### src/rtl/fixed_divide_pkg.sv
// Q-format widths, saturation codes, FSM states and the latched operand context for fixed_divide.
// No logic; shared constants and types only.
package fixed_divide_pkg;

   localparam int FX_W     = 9;
   localparam int FX_FRAC  = 7;
   localparam int FX_YW    = 10;
   localparam int FX_YFRAC = 6;

   localparam logic [FX_W-1:0] FX_SAT_MAX = 9'h0FF;
   localparam logic [FX_W-1:0] FX_SAT_MIN = 9'h100;

   typedef enum logic [1:0] {
      IDLE = 2'd0,
      CALC = 2'd1,
      SAT  = 2'd2
   } state_t;

   // Operand facts captured at acceptance; the magnitude loop never sees signs.
   typedef struct packed {
      logic q_neg;
      logic y_neg;
      logic y_nz;
      logic y_big;
      logic c_zero;
   } op_ctx_t;

endpackage

### src/rtl/fx_saturate.sv
// Applies a sign to an unsigned magnitude and clamps it into a W-bit two's-complement result.
// Latency: combinational.
// Backpressure: none.
module fx_saturate #(
   parameter int MW = 17,
   parameter int W  = 9
) (
   input  logic [MW-1:0] mag,
   input  logic          neg,
   output logic [W-1:0]  s,
   output logic          ovf
);

   localparam logic [MW-1:0] POS_LIM = MW'((1 << (W-1)) - 1);
   localparam logic [MW-1:0] NEG_LIM = MW'(1 << (W-1));
   localparam logic [W-1:0]  SAT_POS = {1'b0, {(W-1){1'b1}}};
   localparam logic [W-1:0]  SAT_NEG = {1'b1, {(W-1){1'b0}}};

   always_comb begin
      s   = mag[W-1:0];
      ovf = 1'b0;
      if (neg) begin
         // Exactly -2^(W-1) is representable, so only strictly larger magnitudes clamp.
         if (mag > NEG_LIM) begin
            s   = SAT_NEG;
            ovf = 1'b1;
         end else begin
            s = ~mag[W-1:0] + 1'b1;
         end
      end else if (mag > POS_LIM) begin
         s   = SAT_POS;
         ovf = 1'b1;
      end
   end

endmodule

### src/rtl/fixed_divide.sv
// Restoring divider recovering Q2.7 S = Y / C from a Q4.6 product Y and Q2.7 multiplier C.
// Latency: done 19 ce-high clks after the start cycle (2 when C is zero).
// Backpressure: start ignored while busy; ce low stalls everything except the done pulse clear.
module fixed_divide
   import fixed_divide_pkg::*;
#(
   parameter int W     = FX_W,
   parameter int FRAC  = FX_FRAC,
   parameter int YW    = FX_YW,
   parameter int YFRAC = FX_YFRAC
) (
   input  logic          clk,
   input  logic          rst,
   input  logic          ce,
   input  logic          start,
   input  logic [YW-1:0] Y,
   input  logic [W-1:0]  C,
   output logic [W-1:0]  S,
   output logic          busy,
   output logic          done,
   output logic          ovf,
   output logic          dz
);

   localparam int SHIFT = 2*FRAC - YFRAC;
   localparam int ITER  = YW - 1 + SHIFT;
   localparam int CW    = $clog2(ITER);

   state_t          state, state_nxt;
   op_ctx_t         ctx;
   logic [ITER-1:0] dq;
   logic [W-1:0]    rem;
   logic [W-1:0]    dvs;
   logic [CW-1:0]   cnt;

   logic [YW-1:0]   y_mag;
   logic [W-1:0]    c_mag;
   logic [W:0]      rem_sh;
   logic [W-1:0]    rem_diff;
   logic            q_bit;
   logic [ITER-1:0] sat_mag;
   logic            sat_neg;
   logic [W-1:0]    sat_s;
   logic            sat_ovf;

   always_comb begin
      y_mag    = Y[YW-1] ? (~Y + 1'b1) : Y;
      c_mag    = C[W-1]  ? (~C + 1'b1) : C;
      rem_sh   = {rem, dq[ITER-1]};
      rem_diff = rem_sh[W-1:0] - dvs;
      q_bit    = (rem_sh >= {1'b0, dvs});
      // |Y| = 2^(YW-1) does not fit the dividend register but always saturates anyway.
      if (ctx.c_zero) begin
         sat_mag = {ITER{ctx.y_nz}};
         sat_neg = ctx.y_neg;
      end else begin
         sat_mag = ctx.y_big ? {ITER{1'b1}} : dq;
         sat_neg = ctx.q_neg;
      end
   end

   fx_saturate #(
      .MW (ITER),
      .W  (W)
   ) u_sat (
      .mag (sat_mag),
      .neg (sat_neg),
      .s   (sat_s),
      .ovf (sat_ovf)
   );

   always_comb begin
      state_nxt = state;
      if (ce) begin
         case (state)
            IDLE:    if (start) state_nxt = (C == '0) ? SAT : CALC;
            CALC:    if (cnt == '0) state_nxt = SAT;
            SAT:     state_nxt = IDLE;
            default: state_nxt = IDLE;
         endcase
      end
   end

   always_ff @(posedge clk) begin
      if (rst) begin
         state <= IDLE;
         S     <= '0;
         busy  <= 1'b0;
         done  <= 1'b0;
         ovf   <= 1'b0;
         dz    <= 1'b0;
         ctx   <= '0;
         dq    <= '0;
         rem   <= '0;
         dvs   <= '0;
         cnt   <= '0;
      end else begin
         state <= state_nxt;
         done  <= 1'b0;
         if (ce) begin
            case (state)
               IDLE: begin
                  if (start) begin
                     busy       <= 1'b1;
                     dq         <= {y_mag[YW-2:0], {SHIFT{1'b0}}};
                     rem        <= '0;
                     dvs        <= c_mag;
                     cnt        <= CW'(ITER - 1);
                     ctx.q_neg  <= Y[YW-1] ^ C[W-1];
                     ctx.y_neg  <= Y[YW-1];
                     ctx.y_nz   <= (Y != '0);
                     ctx.y_big  <= y_mag[YW-1];
                     ctx.c_zero <= (C == '0);
                  end
               end
               CALC: begin
                  rem <= q_bit ? rem_diff : rem_sh[W-1:0];
                  dq  <= {dq[ITER-2:0], q_bit};
                  cnt <= cnt - 1'b1;
               end
               SAT: begin
                  S    <= sat_s;
                  ovf  <= sat_ovf & ~ctx.c_zero;
                  dz   <= ctx.c_zero;
                  done <= 1'b1;
                  busy <= 1'b0;
               end
               default: ;
            endcase
         end
      end
   end

endmodule
### config.mk
export PLATFORM = ihp-sg13g2
export DESIGN_NAME = fixed_divide
export DESIGN_NICKNAME = d
export VERILOG_FILES = /design/src/rtl/fixed_divide_pkg.sv /design/src/rtl/fx_saturate.sv /design/src/rtl/fixed_divide.sv
export SDC_FILE = /design/constraint.sdc
export NUM_CORES = 1
export LEC_CHECK = 0
export ABC_AREA = 0
export BUFFER_PORTS_ARGS = -buffer_cell sg13g2_buf_2
export CAP_MARGIN = 20
export CORE_MARGIN = 24
export CORE_UTILIZATION = 50
export CTS_CLUSTER_DIAMETER = 120
export CTS_CLUSTER_SIZE = 6
export DETAILED_ROUTE_END_ITERATION = 7
export PLACE_DENSITY = 0.74
export SLEW_MARGIN = 20
export SYNTH_ARGS = -nofsm -noshare
export SYNTH_HDL_FRONTEND = slang
export SYNTH_SLANG_ARGS = --single-unit
### constraint.sdc
create_clock -name clk -period 2.8 [get_ports clk]
set_input_delay 0.28 -clock clk [delete_from_list [all_inputs] [get_ports clk]]
set_output_delay 0.28 -clock clk [all_outputs]
set_load 0.02 [all_outputs]
==> results_tabular.tex, run 1 <==
\begin{tabular}{lr}
\hline
Metric & Value \\
\hline
\multicolumn{2}{l}{\textbf{Die}} \\
\quad Die Span Y & 166 um \\
\quad Die width & about 170 um \\
\quad Core ar. & between 0.01 and 0.015 mm2 \\
\quad Effective utilization at floorplan & 52.2\% \\
\quad I/O pins & 36 \\
\quad N\_taps & 0 \\
\quad Row Count & 30 \\
\quad Die Outline Area & about 0.028 mm2 \\
\multicolumn{2}{l}{\textbf{Worst setup path}} \\
\quad WP data arrival & 2.04 ns \\
\quad Required time at the worst-slack endpoint & 3.01 ns \\
\quad Endpoint kind of the worst setup timing path & register \\
\quad Start-to-end type of the worst setup path & register to register \\
\quad Kind of launch point of the worst setup path & register \\
\quad Critical R2R Launch & rem[0] \\
\quad Peak fanout along the critical path & 6 \\
\quad Beginning of the critical path & rem[0] \\
\multicolumn{2}{l}{\textbf{Logic synthesis}} \\
\quad List of most frequent post-synthesis cells & sg13g2\_dfrbpq\_1, sg13g2\_nor2\_1, sg13g2\_nand2\_1 \\
\quad Synthesized-area fraction occupied by ao, oa, aoi and oai cells & between 15 and 20\% \\
\quad Count of distinct cell types in the synthesized netlist & 34 \\
\quad Mean cell area of the mapped netlist & approximately 14 um2 \\
\quad Syn Inst Count & 486 \\
\quad Yosys reg bits & 60 \\
\quad Syn Std Cell Area & approximately 0.007 mm2 \\
\quad Top flip-flop cell by instance count after synthesis & sg13g2\_dfrbpq\_1 \\
\quad Yosys top cell area share & approximately 42\% \\
\quad Register area share after synthesis & a little over two fifths \\
\quad Mux cell area share after synthesis & 0.779\% \\
\quad Yosys warning total & 1 \\
\quad Top cell type by total area after synthesis & sg13g2\_dfrbpq\_1 \\
\quad Fraction of the mapped netlist area in simple logic gates & a little over a quarter \\
\quad Top area cells in the synthesized netlist & sg13g2\_dfrbpq\_1, sg13g2\_o21ai\_1, sg13g2\_nor2\_1 \\
\quad Combinational family with the most area after synthesis & simple AND/OR/NAND/NOR gates \\
\quad Post-synthesis share of cell area spent on xor and xnor gates & 7.06\% \\
\quad Most instantiated library cell after synthesis & sg13g2\_dfrbpq\_1 \\
\multicolumn{2}{l}{\textbf{Layout}} \\
\quad Number of antenna cells inserted & 0 \\
\quad Layout Utilization & between 50\% and 60\% \\
\quad Post-synthesis to final-layout area growth & 14.5\% \\
\quad \# nets final & 616 \\
\quad Fraction of layout cells with a size suffix above 1 & 9.92\% \\
\quad \# fillers & 760 \\
\multicolumn{2}{l}{\textbf{Flow run}} \\
\quad Max-capacitance violation count & 0 \\
\multicolumn{2}{l}{\textbf{Detailed routing}} \\
\quad Via count of the routed design & roughly 3400 \\
\quad Routed len/inst & approximately 21 um \\
\quad Drc violations & 0 \\
\quad Routed wire length & 12.5 mm \\
\quad Initial DRC Count & $\sim$280 \\
\quad Length of the first detailed-routing pass in iterations & 4 \\
\quad Post-route ant nets & 0 \\
\quad Routed vias/inst & around 5.8 \\
\multicolumn{2}{l}{\textbf{Timing}} \\
\quad Min Clock Period, post-route & around 1.8 ns \\
\quad Number of setup violations in the final report & 0 \\
\quad Tcrit/Tclk final & between 60 and 70\% \\
\quad Pins over their fanout limit & 1 \\
\quad Slew Limit Fails & 0 \\
\quad Clock skew after layout & between 0.006 and 0.007 ns \\
\quad Worst slew margin relative to its limit & approximately 86\% \\
\quad Final-layout setup total negative slack & 0 ns \\
\quad Slew at the pin with the worst max-slew slack & $\sim$0.36 ns \\
\quad Setup repair after global routing missed its margin & false \\
\quad Total count of hold-check failures in the final report & 0 \\
\quad Peak clock frequency supported by timing & approximately 550 MHz \\
\multicolumn{2}{l}{\textbf{Clock tree}} \\
\quad \# clock sinks & 60 \\
\quad Number of hold buffers added after CTS & 0 \\
\quad Number of buffers on the longest clock path & 2 \\
\quad Setup Fix Bufs, Post-CTS & 0 \\
\quad Clock Tree Root & sg13g2\_buf\_4 \\
\quad Latest clock arrival within the worst-skew pair & roughly 0.33 ns \\
\quad CTS clock-pin slew for the worst setup and hold paths & around 0.030 ns \\
\quad Maximum level of the CTS H-tree & 4 \\
\quad Clock tree from TritonCTS & done \\
\quad Total clock buffers created by CTS & 17 \\
\quad Post-CTS Resized & 0 \\
\multicolumn{2}{l}{\textbf{Pwr}} \\
\quad Worst-case vdd ir drop & between 0.002 and 0.003 V \\
\quad Ratio of total power to cell area & 268 mW/mm2 \\
\quad Leakage power of the design & 368 nW \\
\multicolumn{2}{l}{\textbf{Place}} \\
\quad Final GP Congestion & between 0.5 and 0.6 \\
\quad DPL Wire Length & around 10 mm \\
\quad Quantity of I/O buffers inserted on ports & 35 \\
\multicolumn{2}{l}{\textbf{Status}} \\
\quad Outcome & finished with violations \\
\quad Violations in the final reports & fanout limit \\
\multicolumn{2}{l}{\textbf{Worst hold path}} \\
\quad Worst min-delay path category & input pin to register \\
\quad Hold Crit Start & C[0] \\
\multicolumn{2}{l}{\textbf{GRT}} \\
\quad Total routing resource utilization after global routing & under 10\% \\
\quad Largest net degree at the start of global routing & 17 \\
\quad Number of antenna violations at the first check in global routing & 0 \\
\quad First-pass GRT wire length & 20.9 mm \\
\quad Overall overflow remaining after global route & 0 \\
\quad Via count of the first global-routing pass & 3520 \\
\hline
\end{tabular}
==> worst max-delay path, cell delays in order, from the launching register on <==
cell             delay (ns)
sg13g2_dfrbpq_1        0.22
sg13g2_nand2b_1        0.09
sg13g2_a21o_1          0.14
sg13g2_a221oi_1        0.33
sg13g2_nor4_1          0.13
sg13g2_a221oi_1        0.25
sg13g2_buf_1           0.23
sg13g2_nor2_1          0.07
sg13g2_nor4_1          0.14
sg13g2_nand3b_1        0.09
==> registers in the layout, indices dropped and copies added (netlist names) <==
| signal | count |
|---|---|
| S | 9 |
| busy | 1 |
| cnt | 5 |
| ctx | 5 |
| done | 1 |
| dq | 17 |
| dvs | 9 |
| dz | 1 |
| ovf | 1 |
| rem | 9 |
| state | 2 |
==> through the flow <==
stage	cells	setup WS [ns]	hold slack (ns)	power, mW	area [um2]
detailed placement	574	1.01	0.293	1.47	7590
floorplan	545	1.26	0.283	1.41	7420
global route	595	0.775	0.119	2.23	8000
CTS	595	1.00	0.140	2.15	8000
global placement	574	1.05	0.290	1.46	7590
finish	595	0.973	0.154	2.14	8000
==> cell type report <==
cell class                      count  area, um2  area share (%)
Inverter                           20        111            1.38
Multi-Input combinational cell    368       3560            44.5
Clock inverter                      4       21.8           0.272
Sequential cell                    60       2940            36.7
Timing Repair Buffer               66        543            6.78
Clock buffer                       17        392            4.90
Tie cell                           60        435            5.44
==> final timing paths <==
kind                            cells after the start      to  slack, ns
worst max-delay path                                9  rem[6]       0.97
worst min-delay path                                3  dvs[0]       0.15
worst max register to register                      9  rem[6]       0.97
worst min register to register                      2      dz       0.30
==> routing by layer <==
layer   vias to the layer above  GRT usage (%)  routed length [um]
Metal1                     1865              -                   -
Metal2                     1534           15.4                6460
Metal3                       48           10.4                5780
Metal4                        0              0                 246
Metal5                        -              0                   0
==> logic make-up (layout without fill, tap and decap cells) <==
kind of cell    count (synthesis)  in the layout
simple gates                  215            215
mux                             3              3
xor+xnor                       34             34
flops                          60             60
buf+inv                        57            107
other cells                     1             60
compound gates                116            116
==> cell usage in the layout, fill, tap and decap left out, drive strengths merged, types with 9 or more instances in the layout <==
cell type / n
nor2b: 23
a221oi: 17
tiehi: 60
nand2: 51
inv: 24
buf: 83
a21oi: 38
o21ai: 46
nand3: 11
xnor2: 19
nor2: 55
a22oi: 12
xor2: 15
dfrbpq: 60
nor3: 30
nor4: 9
nand2b: 17
==> power breakdown <==
group | internal (mW) | total, mW | switching (mW)
Combinational | 0.0985 | 0.241 | 0.143
Sequential | 1.20 | 1.22 | 0.0192
Clock | 0.434 | 0.682 | 0.248
No activity file was read; power rests on OpenSTA's default activity.
==> run 2: changes to the inputs <==
- clock period: 2.8 -> 1.7 ns (I/O delays scaled with it)
==> run 2 against run 1 <==
The run still ends with fanout limit unresolved. Maximum frequency rose by 16%. Critical path depth rose by 1. Design area rose by 1.5%. Combinational power rose by 78%. Sequential share of layout area fell by 0.49 points. Flip-flop and latch count did not move. Power rose by 66%. Highest routed layer unchanged.
==> results_tabular.tex, run 2 (same netlist as run 1, synthesis figures left out) <==
\begin{tabular}{lr}
\hline
Metric & Value \\
\hline
\multicolumn{2}{l}{\textbf{Die}} \\
\quad Effective utilization at floorplan & 52.2\% \\
\quad Die Outline Area & between 0.02 and 0.03 mm2 \\
\quad Die width & about 170 um \\
\quad Core ar. & approximately 0.013 mm2 \\
\quad N\_taps & 0 \\
\quad Row Count & 30 \\
\quad I/O pins & 36 \\
\quad Die Span Y & $\sim$170 um \\
\multicolumn{2}{l}{\textbf{Pwr}} \\
\quad Leakage power of the design & 364 nW \\
\quad Ratio of total power to cell area & around 440 mW/mm2 \\
\quad Worst-case vdd ir drop & roughly 0.0092 V \\
\multicolumn{2}{l}{\textbf{Worst setup path}} \\
\quad Crit path max-delay family & compound AO/OA/AOI/OAI gates \\
\quad Required time at the worst-slack endpoint & 1.90 ns \\
\quad Critical R2R Launch & rem[3] \\
\quad Peak fanout along the critical path & 5 \\
\quad Buffers plus inverters on the worst setup path & 2 \\
\quad WP data arrival & roughly 1.8 ns \\
\quad CP max stage cell & sg13g2\_dfrbpq\_1 \\
\quad Beginning of the critical path & rem[3] \\
\quad Start-to-end type of the worst setup path & register to register \\
\quad Kind of launch point of the worst setup path & register \\
\quad Endpoint kind of the worst setup timing path & register \\
\quad Stage delay of the slowest cell on the critical path & approximately 0.23 ns \\
\quad Critical-path cell list & nor2b\_2, a21oi\_2, a221oi\_1, a21oi\_1, a221oi\_1, buf\_2, buf\_1, o21ai\_1, xor2\_1, o21ai\_1 \\
\multicolumn{2}{l}{\textbf{Layout}} \\
\quad Multi-input gate area in the final layout & 0.00358 mm2 \\
\quad \# fillers & $\sim$740 \\
\quad Layout Utilization & 60.7\% \\
\quad Area of all sequential standard cells & a little under 0.003 mm2 \\
\quad \# nets final & 627 \\
\quad Top library cells by usage in the layout, fill and taps aside & sg13g2\_tiehi, sg13g2\_dfrbpq\_1, sg13g2\_nor2\_1 \\
\quad Register with the most flip-flops & dq \\
\quad Most common cell after layout, fill and taps aside & sg13g2\_tiehi \\
\quad Post-synthesis to final-layout area growth & 16.3\% \\
\quad Final instance area & approximately 0.0081 mm2 \\
\quad Number of flip-flops in the largest register & 17 \\
\quad Number of antenna cells inserted & 0 \\
\quad Fraction of layout cells with a size suffix above 1 & between 10\% and 20\% \\
\multicolumn{2}{l}{\textbf{Timing}} \\
\quad Tcrit/Tclk final & slightly above 90\% \\
\quad Worst slew margin relative to its limit & just under 90\% \\
\quad Total count of hold-check failures in the final report & 0 \\
\quad Min Clock Period, post-route & $\sim$1.6 ns \\
\quad Final-layout setup total negative slack & 0 ns \\
\quad Slew Limit Fails & 0 \\
\quad Slew at the pin with the worst max-slew slack & 0.310 ns \\
\quad Pins over their fanout limit & 1 \\
\quad Number of setup violations in the final report & 0 \\
\quad Peak clock frequency supported by timing & 636 MHz \\
\quad Clock skew after layout & about 0.0036 ns \\
\multicolumn{2}{l}{\textbf{GRT}} \\
\quad Number of antenna violations at the first check in global routing & 0 \\
\quad Total routing resource utilization after global routing & between 6 and 7\% \\
\quad First-pass GRT wire length & roughly 21 mm \\
\quad Via count of the first global-routing pass & roughly 3500 \\
\quad Largest net degree at the start of global routing & 17 \\
\quad Overall overflow remaining after global route & 0 \\
\multicolumn{2}{l}{\textbf{Worst hold path}} \\
\quad Worst min-delay path category & input pin to register \\
\quad Hold Crit Start & C[0] \\
\multicolumn{2}{l}{\textbf{Clock tree}} \\
\quad CTS clock-pin slew for the worst setup and hold paths & 0.03 ns \\
\quad Total clock buffers created by CTS & 17 \\
\quad Latest clock arrival within the worst-skew pair & around 0.33 ns \\
\quad Number of buffers on the longest clock path & 2 \\
\quad Clock tree from TritonCTS & done \\
\quad Clock Tree Root & sg13g2\_buf\_4 \\
\quad Maximum level of the CTS H-tree & 4 \\
\quad \# clock sinks & 60 \\
\multicolumn{2}{l}{\textbf{Detailed routing}} \\
\quad Via count of the routed design & 3553 \\
\quad Routed len/inst & roughly 21 um \\
\quad Initial DRC Count & approximately 270 \\
\quad Post-route ant nets & 0 \\
\quad Drc violations & 0 \\
\quad Routed wire length & 12.9 mm \\
\quad Length of the first detailed-routing pass in iterations & 4 \\
\quad Routed vias/inst & slightly below 6 \\
\multicolumn{2}{l}{\textbf{Place}} \\
\quad Quantity of I/O buffers inserted on ports & 35 \\
\quad DPL Wire Length & about 10 mm \\
\quad Post-place instance area & roughly 0.0076 mm2 \\
\quad Final GP Congestion & between 0.5 and 0.6 \\
\multicolumn{2}{l}{\textbf{Status}} \\
\quad Outcome & finished with violations \\
\quad Violations in the final reports & fanout limit \\
\multicolumn{2}{l}{\textbf{Flow run}} \\
\quad Max-capacitance violation count & 0 \\
\hline
\end{tabular}
[run 2: changes by cell type in the layout (fill, tap and decap cells not counted)]
cell | previous run | this run
sg13g2_buf_2 | 35 | 40
sg13g2_nor3_2 | 1 | 2
sg13g2_dlygate4sd3_1 | 0 | 1
sg13g2_dfrbpq_1 | 60 | 57
sg13g2_nor2b_2 | 0 | 2
sg13g2_a21oi_1 | 36 | 35
sg13g2_nor3_1 | 29 | 28
sg13g2_dfrbpq_2 | 0 | 3
sg13g2_nor2b_1 | 23 | 21
sg13g2_buf_1 | 31 | 36
sg13g2_a21oi_2 | 2 | 3
[run 2: final timing paths]
path	slack, ns	to	cells past startpoint
max	0.13	rem[5]	10
min	0.05	dvs[0]	3
max reg2reg	0.13	rem[5]	10
min reg2reg	0.30	dz	2
[run 2: per-stage QoR]
stage	total power, mW	cells	hold WS (ns)	setup slack [ns]
global placement	2.41	577	0.286	0.120
finish	3.56	606	0.0510	0.128
global route	3.71	606	0.0391	-0.00807
detailed placement	2.42	577	0.292	0.0370
floorplan	2.33	545	0.276	0.158
CTS	3.56	598	0.00506	0.0171
[run 2: cell type report]
cell class,instances,share of cell area [%]
Clock inverter,4,0.268
Inverter,20,1.36
Tie cell,60,5.36
Clock buffer,17,4.82
Timing Repair Buffer,77,7.88
Sequential cell,60,36.2
Multi-Input combinational cell,368,44.1
[run 2: report_power, final]
| part | internal [mW] | switching (mW) | total, mW |
|---|---|---|---|
| Combinational | 0.182 | 0.248 | 0.430 |
| Clock | 0.714 | 0.411 | 1.13 |
| Sequential | 1.97 | 0.0313 | 2.01 |
| Total | 2.87 | 0.691 | 3.56 |
[run 2: what timing repair did]
| action | 4_1_cts | 5_1_grt |
|---|---|---|
| hold buffers | 0 | 1 |
| resized for setup | 0 | 8 |
| setup buffers | 0 | 7 |
| setup endpoints to repair | 0 | 14 |
| hold endpoints to repair | 0 | 1 |
[run 2: worst reg2reg max path: stages (launching register included)]
cell             delay, ns
sg13g2_dfrbpq_1       0.23
sg13g2_nor2b_2        0.18
sg13g2_a21oi_2        0.12
sg13g2_a221oi_1       0.14
sg13g2_a21oi_1        0.10
sg13g2_a221oi_1       0.18
sg13g2_buf_2          0.15
sg13g2_buf_1          0.09
sg13g2_o21ai_1        0.07
sg13g2_xor2_1         0.11
sg13g2_o21ai_1        0.09
[run 2: per-layer routing]
metal,global-route usage (%),wire [um],up-vias
Metal5,0,0,-
Metal2,16.3,6640,1576
Metal4,0.128,436,0
Metal1,-,-,1884
Metal3,10.4,5810,93
==> run 3: changes to the inputs <==
- PLACE_DENSITY: 0.74 -> unset
- PLACE_DENSITY_LB_ADDON: unset -> 0.2
==> run 3 against run 2 <==
Flip-flop and latch count unchanged. Largest power group unchanged. The run still ends with fanout limit unresolved. Highest routed layer unchanged. Cell count up 0.17%. Die area unchanged. Clock power about the same.
==> results_tabular.tex, run 3 (same netlist as run 1, synthesis figures left out) <==
\begin{tabular}{lr}
\hline
Metric & Value \\
\hline
\multicolumn{2}{l}{\textbf{Detailed routing}} \\
\quad Routed vias/inst & between 5 and 6 \\
\quad Post-route ant nets & 0 \\
\quad Drc violations & 0 \\
\quad Via count of the routed design & 3516 \\
\quad Routed wire length & about 13 mm \\
\quad Routed len/inst & around 21 um \\
\quad Length of the first detailed-routing pass in iterations & 4 \\
\quad Initial DRC Count & about 270 \\
\multicolumn{2}{l}{\textbf{GRT}} \\
\quad Largest net degree at the start of global routing & 17 \\
\quad Total routing resource utilization after global routing & 6.42\% \\
\quad First-pass GRT wire length & $\sim$21 mm \\
\quad Top Usage Layer GRT & Metal2 \\
\quad Overall overflow remaining after global route & 0 \\
\quad Global Route Metal4 Usage & less than 1\% \\
\quad Via count of the first global-routing pass & approximately 3600 \\
\quad Fraction of Metal2 tracks used by global routing & between 15 and 20\% \\
\quad Number of antenna violations at the first check in global routing & 0 \\
\quad Global Route Metal3 Usage & around 10\% \\
\multicolumn{2}{l}{\textbf{Status}} \\
\quad Outcome & finished with violations \\
\quad Violations in the final reports & fanout limit \\
\multicolumn{2}{l}{\textbf{Pwr}} \\
\quad Switching power share of the total & about a fifth \\
\quad Worst-case vdd ir drop & between 0.004 and 0.005 V \\
\quad Fraction of power consumed by sequential logic & 56.2\% \\
\quad Comb pwr share & 12.1\% \\
\quad Internal & between 2 and 3 mW \\
\quad Ratio of total power to cell area & around 440 mW/mm2 \\
\quad Leakage power of the design & 355 nW \\
\quad Share of power burned in the clock network & 31.7\% \\
\quad Switching component of the power & about 0.69 mW \\
\multicolumn{2}{l}{\textbf{Layout}} \\
\quad Number of flip-flops in the largest register & 17 \\
\quad Post-synthesis to final-layout area growth & 16.2\% \\
\quad Fraction of layout cells with a size suffix above 1 & around a tenth \\
\quad Top library cells by usage in the layout, fill and taps aside & sg13g2\_dfrbpq\_1, sg13g2\_tiehi, sg13g2\_nor2\_1 \\
\quad Register with the most flip-flops & dq \\
\quad \# fillers & $\sim$770 \\
\quad Number of antenna cells inserted & 0 \\
\quad \# nets final & 628 \\
\multicolumn{2}{l}{\textbf{Worst setup path}} \\
\quad Endpoint kind of the worst setup timing path & register \\
\quad Beginning of the critical path & rem[3] \\
\quad Critical R2R Launch & rem[3] \\
\quad Required time at the worst-slack endpoint & approximately 1.9 ns \\
\quad Kind of launch point of the worst setup path & register \\
\quad Critical-path cell list & nor2b\_1, a21oi\_1, a221oi\_1, a21oi\_1, a221oi\_1, buf\_2, buf\_1, nor2\_1, nor4\_1, nand3b\_1 \\
\quad Peak fanout along the critical path & 4 \\
\quad Reg2reg path depth & 10 \\
\quad Start-to-end type of the worst setup path & register to register \\
\quad WP data arrival & 1.82 ns \\
\quad CP max stage cell & sg13g2\_dfrbpq\_1 \\
\quad Stage delay of the slowest cell on the critical path & about 0.21 ns \\
\multicolumn{2}{l}{\textbf{Timing}} \\
\quad Clock skew after layout & 0.00483 ns \\
\quad Tcrit/Tclk final & 94.4\% \\
\quad Slew Limit Fails & 0 \\
\quad Hold slack final & approximately 0.03 ns \\
\quad Total count of hold-check failures in the final report & 0 \\
\quad Final-layout setup total negative slack & 0 ns \\
\quad Peak clock frequency supported by timing & around 620 MHz \\
\quad Final setup margin & 0.0960 ns \\
\quad Min Clock Period, post-route & $\sim$1.6 ns \\
\quad Worst slew margin relative to its limit & between 80 and 90\% \\
\quad Number of setup violations in the final report & 0 \\
\quad Setup repair after global routing missed its margin & true \\
\quad Slew at the pin with the worst max-slew slack & about 0.33 ns \\
\quad Pins over their fanout limit & 1 \\
\multicolumn{2}{l}{\textbf{Clock tree}} \\
\quad Total clock buffers created by CTS & 17 \\
\quad CTS clock-pin slew for the worst setup and hold paths & roughly 0.030 ns \\
\quad Clock tree from TritonCTS & done \\
\quad Number of buffers on the longest clock path & 2 \\
\quad Latest clock arrival within the worst-skew pair & 0.33 ns \\
\quad Maximum level of the CTS H-tree & 4 \\
\quad Clock Tree Root & sg13g2\_buf\_4 \\
\quad \# clock sinks & 60 \\
\quad Post-CTS Resized & 0 \\
\multicolumn{2}{l}{\textbf{Die}} \\
\quad Effective utilization at floorplan & 52.2\% \\
\quad Die Outline Area & between 0.02 and 0.03 mm2 \\
\quad N\_taps & 0 \\
\quad Row Count & 30 \\
\quad Die width & approximately 170 um \\
\quad Core ar. & 0.0134 mm2 \\
\quad I/O pins & 36 \\
\quad Die Span Y & around 170 um \\
\multicolumn{2}{l}{\textbf{Place}} \\
\quad Final GP Congestion & around 0.5 \\
\quad Quantity of I/O buffers inserted on ports & 35 \\
\quad DPL Wire Length & around 10 mm \\
\quad DP Worst Slack & about 0.056 ns \\
\multicolumn{2}{l}{\textbf{Flow run}} \\
\quad Max-capacitance violation count & 0 \\
\multicolumn{2}{l}{\textbf{Worst hold path}} \\
\quad Worst min-delay path category & input pin to register \\
\quad Hold path depth & 2 \\
\quad Hold Crit Start & rst \\
\hline
\end{tabular}
==> run 3: timing repair <==
action | in CTS | in global routing
setup buffers | 0 | 3
hold buffers | 0 | 1
hold endpoints to repair | 0 | 1
endpoints found under the setup margin | 0 | 11
==> run 3: worst paths after layout <==
path,slack (ns),endpoint
worst min register to register,0.29,busy
worst max register to register,0.1,rem[6]
worst max-delay path,0.1,rem[6]
worst min-delay path,0.03,done
==> run 3: power by group through the flow <==
| stage | clock [mW] | combinational (mW) | sequential [mW] |
|---|---|---|---|
| floorplan | 0 | 0.317 | 2.01 |
| global placement | 0 | 0.405 | 2.02 |
| detailed placement | 0 | 0.415 | 2.02 |
| CTS | 1.16 | 0.417 | 2.00 |
| global route | 1.22 | 0.481 | 2.01 |
| finish | 1.13 | 0.431 | 2.00 |
==> run 3: cell type report <==
cell class / instances / area, um2 / area share (%)
clock buffer: 17 / 392 / 4.83
sequential: 60 / 2940 / 36.2
clock inverter: 4 / 21.8 / 0.268
timing repair buffer: 78 / 660 / 8.13
tie: 60 / 435 / 5.36
inverter: 20 / 111 / 1.36
multi-input combinational: 368 / 3560 / 43.8
==> run 3: per-layer routing <==
layer   routed length, um  vias to the layer above
Metal5                  0                        -
Metal4                383                        0
Metal3               5820                       80
Metal2               6580                     1541
Metal1                  -                     1895
==> run 3: worst max-delay path: cells and delay by family (launching register included) <==
family / cells / cell delay (ns)
and+or+nand+nor: 4 / 0.49
buffers and inverters: 2 / 0.23
AOI/OAI and AO/OA: 4 / 0.56
DFF: 1 / 0.21
==> run 3: per-stage QoR <==
step,area [um2],utilization (%),std cells,power [mW]
after floorplan,7420,-,545,2.33
after global placement,7670,57.2,582,2.43
after detailed placement,7670,57.2,582,2.44
after CTS,8080,60.3,603,3.58
after global routing,8120,60.6,607,3.71
final,8120,60.6,607,3.56
